## src/rtl/multiplex.sv

```systemverilog
// multiplex: N-to-1 stream merger with round-robin arbitration.
// Each accepted word is tagged with its source index in the upper bits of
// m_dat, so a downstream demultiplexer can route it back.
// The output stage is a single register: one cycle latency, and full
// throughput because it can drain and reload in the same cycle.
module multiplex #(
    parameter int W  = 8,
    parameter int N  = 2,
    localparam int IW = $clog2(N)
) (
    input  logic              clk,
    input  logic              rst,
    input  logic [N-1:0]      s_stb,
    input  logic [N*W-1:0]    s_dat,
    output logic [N-1:0]      s_rdy,
    input  logic              m_rdy,
    output logic              m_stb,
    output logic [IW+W-1:0]   m_dat
);

    // Output register and the last-grant pointer.
    logic              r_m_stb;
    logic [IW+W-1:0]   r_m_dat;
    logic [IW-1:0]     r_last;

    // Arbitration results.
    logic              w_found;
    logic [IW-1:0]     w_grant;
    logic [W-1:0]      w_pay;
    logic              w_space;
    logic              w_load;

    // Round-robin scan starting just after the last grant and wrapping back
    // to the last grant itself; the first requester encountered wins.
    always_comb begin
        logic [IW-1:0] w_idx;
        w_found = 1'b0;
        w_grant = '0;
        w_idx   = '0;
        for (int k = 1; k <= N; k++) begin
            w_idx = IW'((int'(r_last) + k) % N);
            if (!w_found && s_stb[w_idx]) begin
                w_found = 1'b1;
                w_grant = w_idx;
            end
        end
    end

    // Select the payload of the granted slave.
    always_comb begin
        w_pay = '0;
        for (int i = 0; i < N; i++) begin
            if (w_grant == IW'(i)) begin
                w_pay = s_dat[i*W +: W];
            end
        end
    end

    // The output register may take a new word when it is empty or when its
    // current word leaves this cycle; reset blocks all acceptance.
    always_comb begin
        w_space = !r_m_stb || m_rdy;
        w_load  = w_found && w_space && !rst;
    end

    // Accept strobe goes only to the granted slave, and only on a load.
    always_comb begin
        s_rdy = '0;
        for (int i = 0; i < N; i++) begin
            s_rdy[i] = w_load && (w_grant == IW'(i));
        end
    end

    // Output register and pointer update; the pointer moves only on a load,
    // so a slave withdrawing its request early leaves arbitration untouched.
    always_ff @(posedge clk) begin
        if (rst) begin
            r_m_stb <= 1'b0;
            r_m_dat <= '0;
            r_last  <= IW'(N - 1);
        end else if (w_load) begin
            r_m_stb <= 1'b1;
            r_m_dat <= {w_grant, w_pay};
            r_last  <= w_grant;
        end else if (r_m_stb && m_rdy) begin
            r_m_stb <= 1'b0;
        end
    end

    assign m_stb = r_m_stb;
    assign m_dat = r_m_dat;

endmodule

```

## config.mk

```make
export PLATFORM = ihp-sg13g2
export DESIGN_NAME = multiplex
export DESIGN_NICKNAME = d
export VERILOG_FILES = /design/src/rtl/multiplex.sv
export SDC_FILE = /design/constraint.sdc
export NUM_CORES = 1
export LEC_CHECK = 0
export ABC_AREA = 1
export BUFFER_PORTS_ARGS = -buffer_cell sg13g2_buf_2
export CORE_AREA = 18 18 81 84
export DETAILED_ROUTE_END_ITERATION = 16
export DIE_AREA = 0 0 99 102
export GPL_ROUTABILITY_DRIVEN = 0
export PLACE_DENSITY = 0.64
export SYNTH_ARGS = -nofsm -noshare
export SYNTH_HDL_FRONTEND = slang
export SYNTH_SLANG_ARGS = --single-unit
```

## constraint.sdc

```tcl
create_clock -name clk -period 0.85 [get_ports clk]
set_input_delay 0.0425 -clock clk [delete_from_list [all_inputs] [get_ports clk]]
set_output_delay 0.0425 -clock clk [all_outputs]
set_load 0.005 [all_outputs]
```

==> results of run 1 <==
==> metrics by stage <==
stage	setup WS (ns)	power, mW	setup TNS [ns]	hold WS, ns	instances
floorplan	0.1695	0.8664	0	0.09522	86
global placement	0.07260	0.9676	0	0.1851	122
detailed placement	0.03987	0.9716	0	0.1899	122
CTS	0.01326	1.166	0	0.002805	128
global route	-0.03330	1.227	-0.06724	0.07907	131
finish	0.05551	1.166	0	0.08920	131
==> sequential cells by signal, summed over array words and instances (netlist names) <==
register / count
m_stb: 1
r_last: 1
m_dat: 9
==> where the power goes <==
group / total [mW] / switching [mW] / internal, mW
Clock: 0.195 / 0.120 / 0.0744
Combinational: 0.203 / 0.0965 / 0.106
Sequential: 0.768 / 0.0167 / 0.752
==> placed cells by master, fill, tap and decap left out, types with 2 or more instances in the layout <==
master	n
buf_2	36
nand3_1	18
tiehi	11
nand2_1	10
dfrbpq_1	9
nand2b_1	8
nand3b_1	8
buf_1	7
inv_2	4
nand2_2	4
inv_1	3
nor2_2	2
a21oi_1	2
nor2_1	2
dfrbpq_2	2
==> timing repair <==
action,in CTS,in global routing
pin swaps,1,3
setup buffers,2,3
hold buffers,0,1
setup endpoints to repair,1,10
cloned,0,0
endpoints found under the hold margin,0,1
gates resized for setup,0,11
==> routing by layer <==
metal | vias up | share of wire (%) | global-route usage, %
Metal5 | - | 0 | 0
Metal4 | 0 | 0.60 | 0
Metal3 | 2 | 39 | 5.686
Metal2 | 271 | 61 | 10.16
Metal1 | 359 | - | -
==> synthesized netlist by cell type <==
cell type | count | area share (%)
a21oi_1 | 2 | 1.6
buf_1 | 1 | 0.64
buf_4 | 1 | 1.3
dfrbpq_1 | 11 | 48
inv_1 | 5 | 2.4
inv_2 | 1 | 0.64
nand2_1 | 11 | 7.1
nand2_2 | 3 | 2.9
nand2b_1 | 8 | 6.4
nand3_1 | 18 | 14
nand3b_1 | 8 | 9.0
nor2_1 | 3 | 1.9
nor2_2 | 1 | 0.96
nor2b_1 | 1 | 0.80
nor3_2 | 1 | 1.4
tiehi | 1 | 0.64
==> how the worst min path moves through the flow <==
stage / to / slack, ns / cells after the start
2_1_floorplan: m_stb / 0.1 / 1
5_1_grt: m_stb / 0.08 / 4
3_5_place_dp: m_stb / 0.19 / 2
4_1_cts: m_stb / 0.003 / 2
6_report: m_stb / 0.09 / 4
3_3_place_gp: m_stb / 0.19 / 2
==> final cells by class <==
class / instances / area, sq um
clock buffer: 3 / 27.22
clock inverter: 1 / 5.443
fill: 284 / 2377
inverter: 6 / 39.92
multi-input combinational: 56 / 533.4
sequential: 11 / 542.5
tie: 11 / 79.83
timing repair buffer: 43 / 404.6
==> cell families (layout without fill, tap and decap cells) <==
family	count (synthesis)	count (layout)	share of synthesized area, %
flip-flops	11	11	47.75
other	1	11	0.6431
AND/OR/NAND/NOR	54	54	45.02
buffers and inverters	8	53	4.984
AO/OA/AOI/OAI	2	2	1.608
==> critical path: stages, from the launching register on <==
cell and delay, ns:
dfrbpq_2 0.20, inv_2 0.03, nor2_2 0.03, nor3_2 0.12
nand2_2 0.09, inv_2 0.04, buf_8 0.07
==> impl_metrics.yaml, run 1 <==
setup_path:
  reg2reg_to: "m_dat[1]"
  reg2reg_depth: 6
  cp-end-kind: "output pin"
  ff2ff_setup_slack_ns: 0.07
  worstPathRequired_ns: 0.81
  crit_fanout: 3
  reg2reg_from: "m_stb"
  setup.worst_path.start: "m_stb"
  start_kind: "flop"
  crit_end: "s_rdy[1]"
  path_class: "reg2out"
  critical_path_arrival_ns: 0.75
pwr:
  power_density_nw_per_um2: 714.3
  peakVddDrop_v: 0.004676
  leakagePower_nw: 152.5
place:
  hpwl_mm: 2.286
  place_area_sq_um: 1531
  numPortBuffers: 32
floorplanning:
  die_w_microns: 99
  taps: 0
  core_area_sq_um: 4010
  fp.dieArea_sq_um: 10100
  start_util_pct: 28.14
  num_rows: 17
  fp.dieH_microns: 102
  pin_count: 33
worst_hold_path:
  min_from: "m_rdy"
  hold_path.class: "in2reg"
synthesis:
  syn_inst: 76
  yosys_warnings: 1
  ys_ff_latch: 11
  seq_area_frac_synth_pct: 47.75
  synth_area_per_cell_sq_um: 14.85
  synth.distinct_cells: 16
  netlist_area_sq_um: 1129
drt:
  routed_wl_mm: 2.833
  wl_metal2_mm: 1.722
  drt_iter0_drc: 51
  drc: 0
  ant_nets: 0
  viasPerCell: 4.824
  avgRoutedWirePerCell_microns: 21.63
  drtPass1Iterations: 4
  wl_metal4_microns: 17
  wl_metal3_mm: 1.093
  vias: 632
clock_network:
  tritoncts: "done"
  htree_levels: 1
  clk_pin_slew_worst_paths_ns: 0.07
  cts.sinks: 11
  cts_buffers: 3
  cts_root_buf: "buf_2"
  clockBufferDepth: 2
  insertion_delay_ns: 0.18
global_routing:
  grt_max_degree: 9
  antenna_found_initial: 0
  gr-total-overflow: 0
  grt_pass1_wl_mm: 4.096
  grt_use_total_pct: 3.849
  first_global_vias: 638
cells_and_area:
  utilization_pct: 40.72
  syn_to_final_growth_pct: 44.69
  fin_area_sq_um: 1633
  drive_gt1_share_pct: 38.93
  diodes: 0
  fin_nets: 153
sta:
  tightest_slew_ns: 0.1673
  max-slew-margin-rel_pct: 93.33
  period_minus_slack_ns: 0.7945
  drv_fanout: 0
  skew_ns: 0.006108
  min_period_over_period_pct: 93.47
  finalHoldViolations: 0
  timing.fmax_mhz: 1259
  rsz0062_at_grt: "true"
  finalSetupViolations: 0
  slew_violations: 0
status:
  status: "completed"
job:
  cap_violations: 0
(Power assumes the default switching activity.)
==> run 2, diff against run 1 <==
--- a/config.mk
+++ b/config.mk
@@ -6,12 +6,13 @@
 export NUM_CORES = 1
 export LEC_CHECK = 0
 export ABC_AREA = 1
-export BUFFER_PORTS_ARGS = -buffer_cell sg13g2_buf_2
 export CORE_AREA = 18 18 81 84
 export DETAILED_ROUTE_END_ITERATION = 16
 export DIE_AREA = 0 0 99 102
+export DONT_BUFFER_PORTS = 1
 export GPL_ROUTABILITY_DRIVEN = 0
-export PLACE_DENSITY = 0.64
+export PLACE_DENSITY = 0.54
+export RECOVER_POWER = 25
 export SYNTH_ARGS = -nofsm -noshare
 export SYNTH_HDL_FRONTEND = slang
 export SYNTH_SLANG_ARGS = --single-unit
==> run 2 against run 1 <==
Total power decreased by 5.8%. First-iteration DRC count decreased by 31%. Core utilization is 7.5 points lower. Non-clock buffer count down 32. Combinational power decreased by 38%. Sequential share of layout area up 7.2 points. Hold slack lost 0.046 ns. Wire length is 4.7% lower. Sequential power up 0.7%. Flip-flop and latch count did not move. Setup slack better by 0.0024 ns.
==> impl_metrics.yaml, run 2 (synthesized netlist as in run 1, its figures left out) <==
sta:
  max-slew-margin-rel_pct: 93.71
  finalSetupViolations: 0
  timing.fmax_mhz: 1263
  hold_ws_ns: 0.04287
  skew_ns: 0.007702
  finalHoldViolations: 0
  slew_violations: 0
  drv_fanout: 0
  tightest_slew_ns: 0.1577
  period_minus_slack_ns: 0.7921
  min_period_over_period_pct: 93.18
setup_path:
  crit_fanout: 8
  worstPathRequired_ns: 0.92
  critical_path_arrival_ns: 0.86
  reg2reg_to: "m_dat[4]"
  ff2ff_setup_slack_ns: 0.06
  setup.worst_path.start: "m_stb"
  path_cells: "inv_1, nor2_2, nor3_2, buf_2, nand3_1, nand2_1"
  reg2reg_depth: 6
  crit_end: "m_dat[4]"
  cpPeakStageDelay_ns: 0.20
  path_class: "reg2reg"
  slowest_stage: "dfrbpq_1"
  cp-end-kind: "flop"
  reg2reg_from: "m_stb"
  start_kind: "flop"
cells_and_area:
  final_common_cell: "nand3_1"
  syn_to_final_growth_pct: 18.01
  diodes: 0
  layout.cells.most_common_list: "nand3_1, nand2_1, dfrbpq_1, tiehi"
  utilization_pct: 33.21
  largest_reg_flops: 9
  fin_nets: 121
  drive_gt1_share_pct: 15.15
drt:
  drtPass1Iterations: 4
  vias: 536
  viasPerCell: 5.414
  routed_wl_mm: 2.701
  avgRoutedWirePerCell_microns: 27.28
  drt_iter0_drc: 35
  drc: 0
  ant_nets: 0
worst_hold_path:
  hold_path.class: "in2reg"
pwr:
  power_density_nw_per_um2: 824.9
  leakagePower_nw: 169.1
  peakVddDrop_v: 0.003906
floorplanning:
  num_rows: 17
  die_w_microns: 99
  core_area_sq_um: 4010
  fp.dieH_microns: 102
  start_util_pct: 28.14
  fp.dieArea_sq_um: 10100
  pin_count: 33
  taps: 0
clock_network:
  cts_root_buf: "buf_2"
  clockBufferDepth: 2
  insertion_delay_ns: 0.18
  htree_levels: 1
  cts.sinks: 11
  tritoncts: "done"
  cts_buffers: 3
  clk_pin_slew_worst_paths_ns: 0.08
global_routing:
  grt_use_total_pct: 3.880
  grt_max_degree: 12
  grt_pass1_wl_mm: 3.945
  first_global_vias: 527
  antenna_found_initial: 0
  gr-total-overflow: 0
place:
  hpwl_mm: 2.121
  numPortBuffers: 0
job:
  cap_violations: 0
status:
  status: "completed"
run 2: power breakdown:
part / switching [mW] / total, mW / internal (mW)
clock network: 0.124 / 0.199 / 0.0746
registers: 0.0245 / 0.773 / 0.749
logic: 0.0670 / 0.126 / 0.0594
run 2: repair_timing:
action / CTS / global route
setup buffers: 0 / 2
hold buffers: 2 / 1
endpoints found under the hold margin: 3 / 1
setup endpoints to repair: 0 / 9
resized for setup: 0 / 2
run 2: critical path, delay by kind of cell, from the launching register on:
kind,cells,cell delay (ns)
buffers and inverters,2,0.20
flip-flops,1,0.20
AND/OR/NAND/NOR,4,0.29
run 2: through the flow:
step	total power, mW	cell area [sq um]	TNS [ns]	std cells	setup slack [ns]
2_1_floorplan	0.8664	1201	0	86	0.1695
3_3_place_gp	0.9007	1227	0	90	0.07965
3_5_place_dp	0.9029	1227	0	90	0.04890
4_1_cts	1.101	1292	0	96	0.01694
5_1_grt	1.149	1332	-0.01022	99	-0.003549
6_report	1.099	1332	0	99	0.05793
run 2: worst min-delay path by stage:
stage          slack, ns  startpoint  cells past startpoint        to
2_1_floorplan        0.1         rst                      1     m_stb
3_3_place_gp         0.1         rst                      1     m_stb
3_5_place_dp        0.11         rst                      1     m_stb
4_1_cts            0.001         rst                      3  m_dat[0]
5_1_grt             0.03    s_dat[0]                      3  m_dat[0]
6_report            0.04    s_dat[3]                      3  m_dat[3]
run 2: layout make-up:
cell class              count  area (sq um)
tie cells                  11         79.83
flip-flops and latches     11         538.9
clock buffers               3         27.22
repair buffers             11         116.1
multi-input cells          56         529.8
inverters                   6         34.47
fillers                   279          2678
clock inverters             1         5.443
run 2: per-layer routing:
metal / track usage (%) / wire length (microns)
Metal4: 0 / 49
Metal2: 10.30 / 1518
Metal5: 0 / 0
Metal3: 5.686 / 1133
==> run 3, diff against run 2 <==
--- a/config.mk
+++ b/config.mk
@@ -13,6 +13,7 @@
 export GPL_ROUTABILITY_DRIVEN = 0
 export PLACE_DENSITY = 0.54
 export RECOVER_POWER = 25
+export SKIP_CTS_REPAIR_TIMING = 1
 export SYNTH_ARGS = -nofsm -noshare
 export SYNTH_HDL_FRONTEND = slang
 export SYNTH_SLANG_ARGS = --single-unit
==> constraint.sdc (replaced) <==
create_clock -name clk -period 0.8 [get_ports clk]
set_input_delay 0.04 -clock clk [delete_from_list [all_inputs] [get_ports clk]]
set_output_delay 0.04 -clock clk [all_outputs]
set_load 0.005 [all_outputs]
==> run 3 against run 2 <==
The run now ends with setup timing unresolved. Sequential share of layout area down 1.3 points. Flip-flop and latch count stayed put. Register-to-register slack lost 0.11 ns. Die area unchanged. Clock skew up 0.00064 ns. Wire length is 1.7% lower. Critical path depth increased by 1. Clock power about the same. Combinational power grew 16%. First-iteration DRC count down 20%. Highest routed layer unchanged.
==> impl_metrics.yaml, run 3 (synthesized netlist as in run 1, its figures left out) <==
clock_network:
  clk_pin_slew_worst_paths_ns: 0.07
  htree_levels: 1
  clockBufferDepth: 2
  tritoncts: "done"
  insertion_delay_ns: 0.17
  cts_buffers: 3
  cts_root_buf: "buf_2"
  cts.sinks: 11
pwr:
  power_density_nw_per_um2: 852.0
  p_int_mw: 0.9493
  clockPowerShare_pct: 17.3
  peakVddDrop_v: 0.006668
  seqPwrFrac_pct: 70.2
  switchingPower_mw: 0.2223
  leakagePower_nw: 166.9
  swShare_pct: 18.97
  p_comb_share_pct: 12.5
cells_and_area:
  finalNonFillerCells: 100
  fin_nets: 122
  final_common_cell: "nand3_1"
  diodes: 0
  largest_reg_flops: 9
  layout.cells.most_common_list: "nand3_1, dfrbpq_1, tiehi"
  fin_area_sq_um: 1375
  drive_gt1_share_pct: 19.00
  syn_to_final_growth_pct: 21.87
floorplanning:
  start_util_pct: 28.14
  fp.dieArea_sq_um: 10100
  core_area_sq_um: 4010
  num_rows: 17
  die_w_microns: 99
  fp.dieH_microns: 102
  taps: 0
  pin_count: 33
setup_path:
  path_cells: "inv_2, nor2_2, buf_1, nor3_2, buf_2, nand2_2, inv_2"
  worstPathRequired_ns: 0.76
  cpPeakStageDelay_ns: 0.20
  cp-end-kind: "output pin"
  slowest_stage: "dfrbpq_1"
  cp_common_cell: "inv_2"
  path_class: "reg2out"
  start_kind: "flop"
  crit_fanout: 2
  critical_path_arrival_ns: 0.82
sta:
  rsz0062_at_grt: "true"
  setup_ws_ns: -0.06477
  max-slew-margin-rel_pct: 95.49
  slew_violations: 0
  tightest_slew_ns: 0.1132
  finalSetupViolations: 5
  min_period_over_period_pct: 108.1
  period_minus_slack_ns: 0.8648
  timing.fmax_mhz: 1156
  finalHoldViolations: 0
  skew_ns: 0.008342
  drv_fanout: 0
  fin_setup_tns_ns: -0.1932
global_routing:
  grt_use_total_pct: 3.880
  grt_pass1_wl_mm: 4.017
  grt_max_degree: 12
  gr-total-overflow: 0
  first_global_vias: 556
  antenna_found_initial: 0
drt:
  drc: 0
  viasPerCell: 5.110
  drt_iter0_drc: 28
  avgRoutedWirePerCell_microns: 26.55
  ant_nets: 0
  drtPass1Iterations: 4
  vias: 511
  routed_wl_mm: 2.655
status:
  status: "finished, violations left"
  failed_checks: "setup timing"
place:
  dp_worst_setup_slack_ns: 0.02880
  dp.cells: 92
  numPortBuffers: 0
  hpwl_mm: 2.179
  place_area_sq_um: 1279
worst_hold_path:
  hold_path.class: "in2reg"
job:
  cap_violations: 0
==> run 3: changes by cell type in the layout (fill, tap and decap cells not counted) <==
cell / before / now
buf_2: 8 / 5
buf_1: 3 / 5
buf_8: 0 / 2
inv_1: 6 / 4
inv_2: 1 / 3
buf_4: 0 / 1
dlygate4sd3_1: 3 / 2
nand2_1: 11 / 10
nand2_2: 3 / 4
nor2_1: 2 / 1
nor2_2: 2 / 3
==> run 3: area by class of cell <==
type / count / area [sq um]
fill: 284 / 2635
sequential: 11 / 538.9
multi-input combinational: 56 / 537.1
timing repair buffer: 12 / 148.8
tie: 11 / 79.83
inverter: 6 / 38.10
clock buffer: 3 / 27.22
clock inverter: 1 / 5.443
==> run 3: power groups by stage <==
stage	combinational, mW	clock (mW)	sequential [mW]
2_1_floorplan	0.0946	0	0.826
3_3_place_gp	0.133	0	0.841
3_5_place_dp	0.135	0	0.840
4_1_cts	0.136	0.211	0.826
5_1_grt	0.166	0.237	0.828
6_report	0.146	0.202	0.823
==> run 3: per-layer routing <==
metal | vias up | global-route usage (%) | wire [microns] | part of all wire (%)
Metal1 | 295 | - | - | -
Metal2 | 211 | 10.01 | 1571 | 59
Metal3 | 5 | 5.909 | 1058 | 40
Metal4 | 0 | 0 | 25 | 0.94
Metal5 | - | 0 | 0 | 0
==> run 3: critical path, delay by kind of cell, from the launching register on <==
family                 cells  cell delay (ns)
flip-flops                 1             0.20
AND/OR/NAND/NOR            3             0.21
buffers and inverters      4             0.24
==> run 3: worst paths after layout <==
kind / startpoint / to / slack [ns] / cells after the start
min: rst / m_dat[4] / 0.03 / 3
max reg2reg: m_stb / m_dat[0] / -0.05 / 8
max: m_stb / s_rdy[1] / -0.06 / 7
min reg2reg: m_dat[8] / m_dat[8] / 0.32 / 2
==> run 3: through the flow <==
step / util [%] / power (mW) / hold slack, ns
2_1_floorplan: - / 0.9206 / 0.09272
3_3_place_gp: 31.90 / 0.9733 / 0.09731
3_5_place_dp: 31.90 / 0.9757 / 0.1006
4_1_cts: 32.71 / 1.173 / -0.09220
5_1_grt: 34.30 / 1.230 / 0.01060
6_report: 34.30 / 1.172 / 0.02528
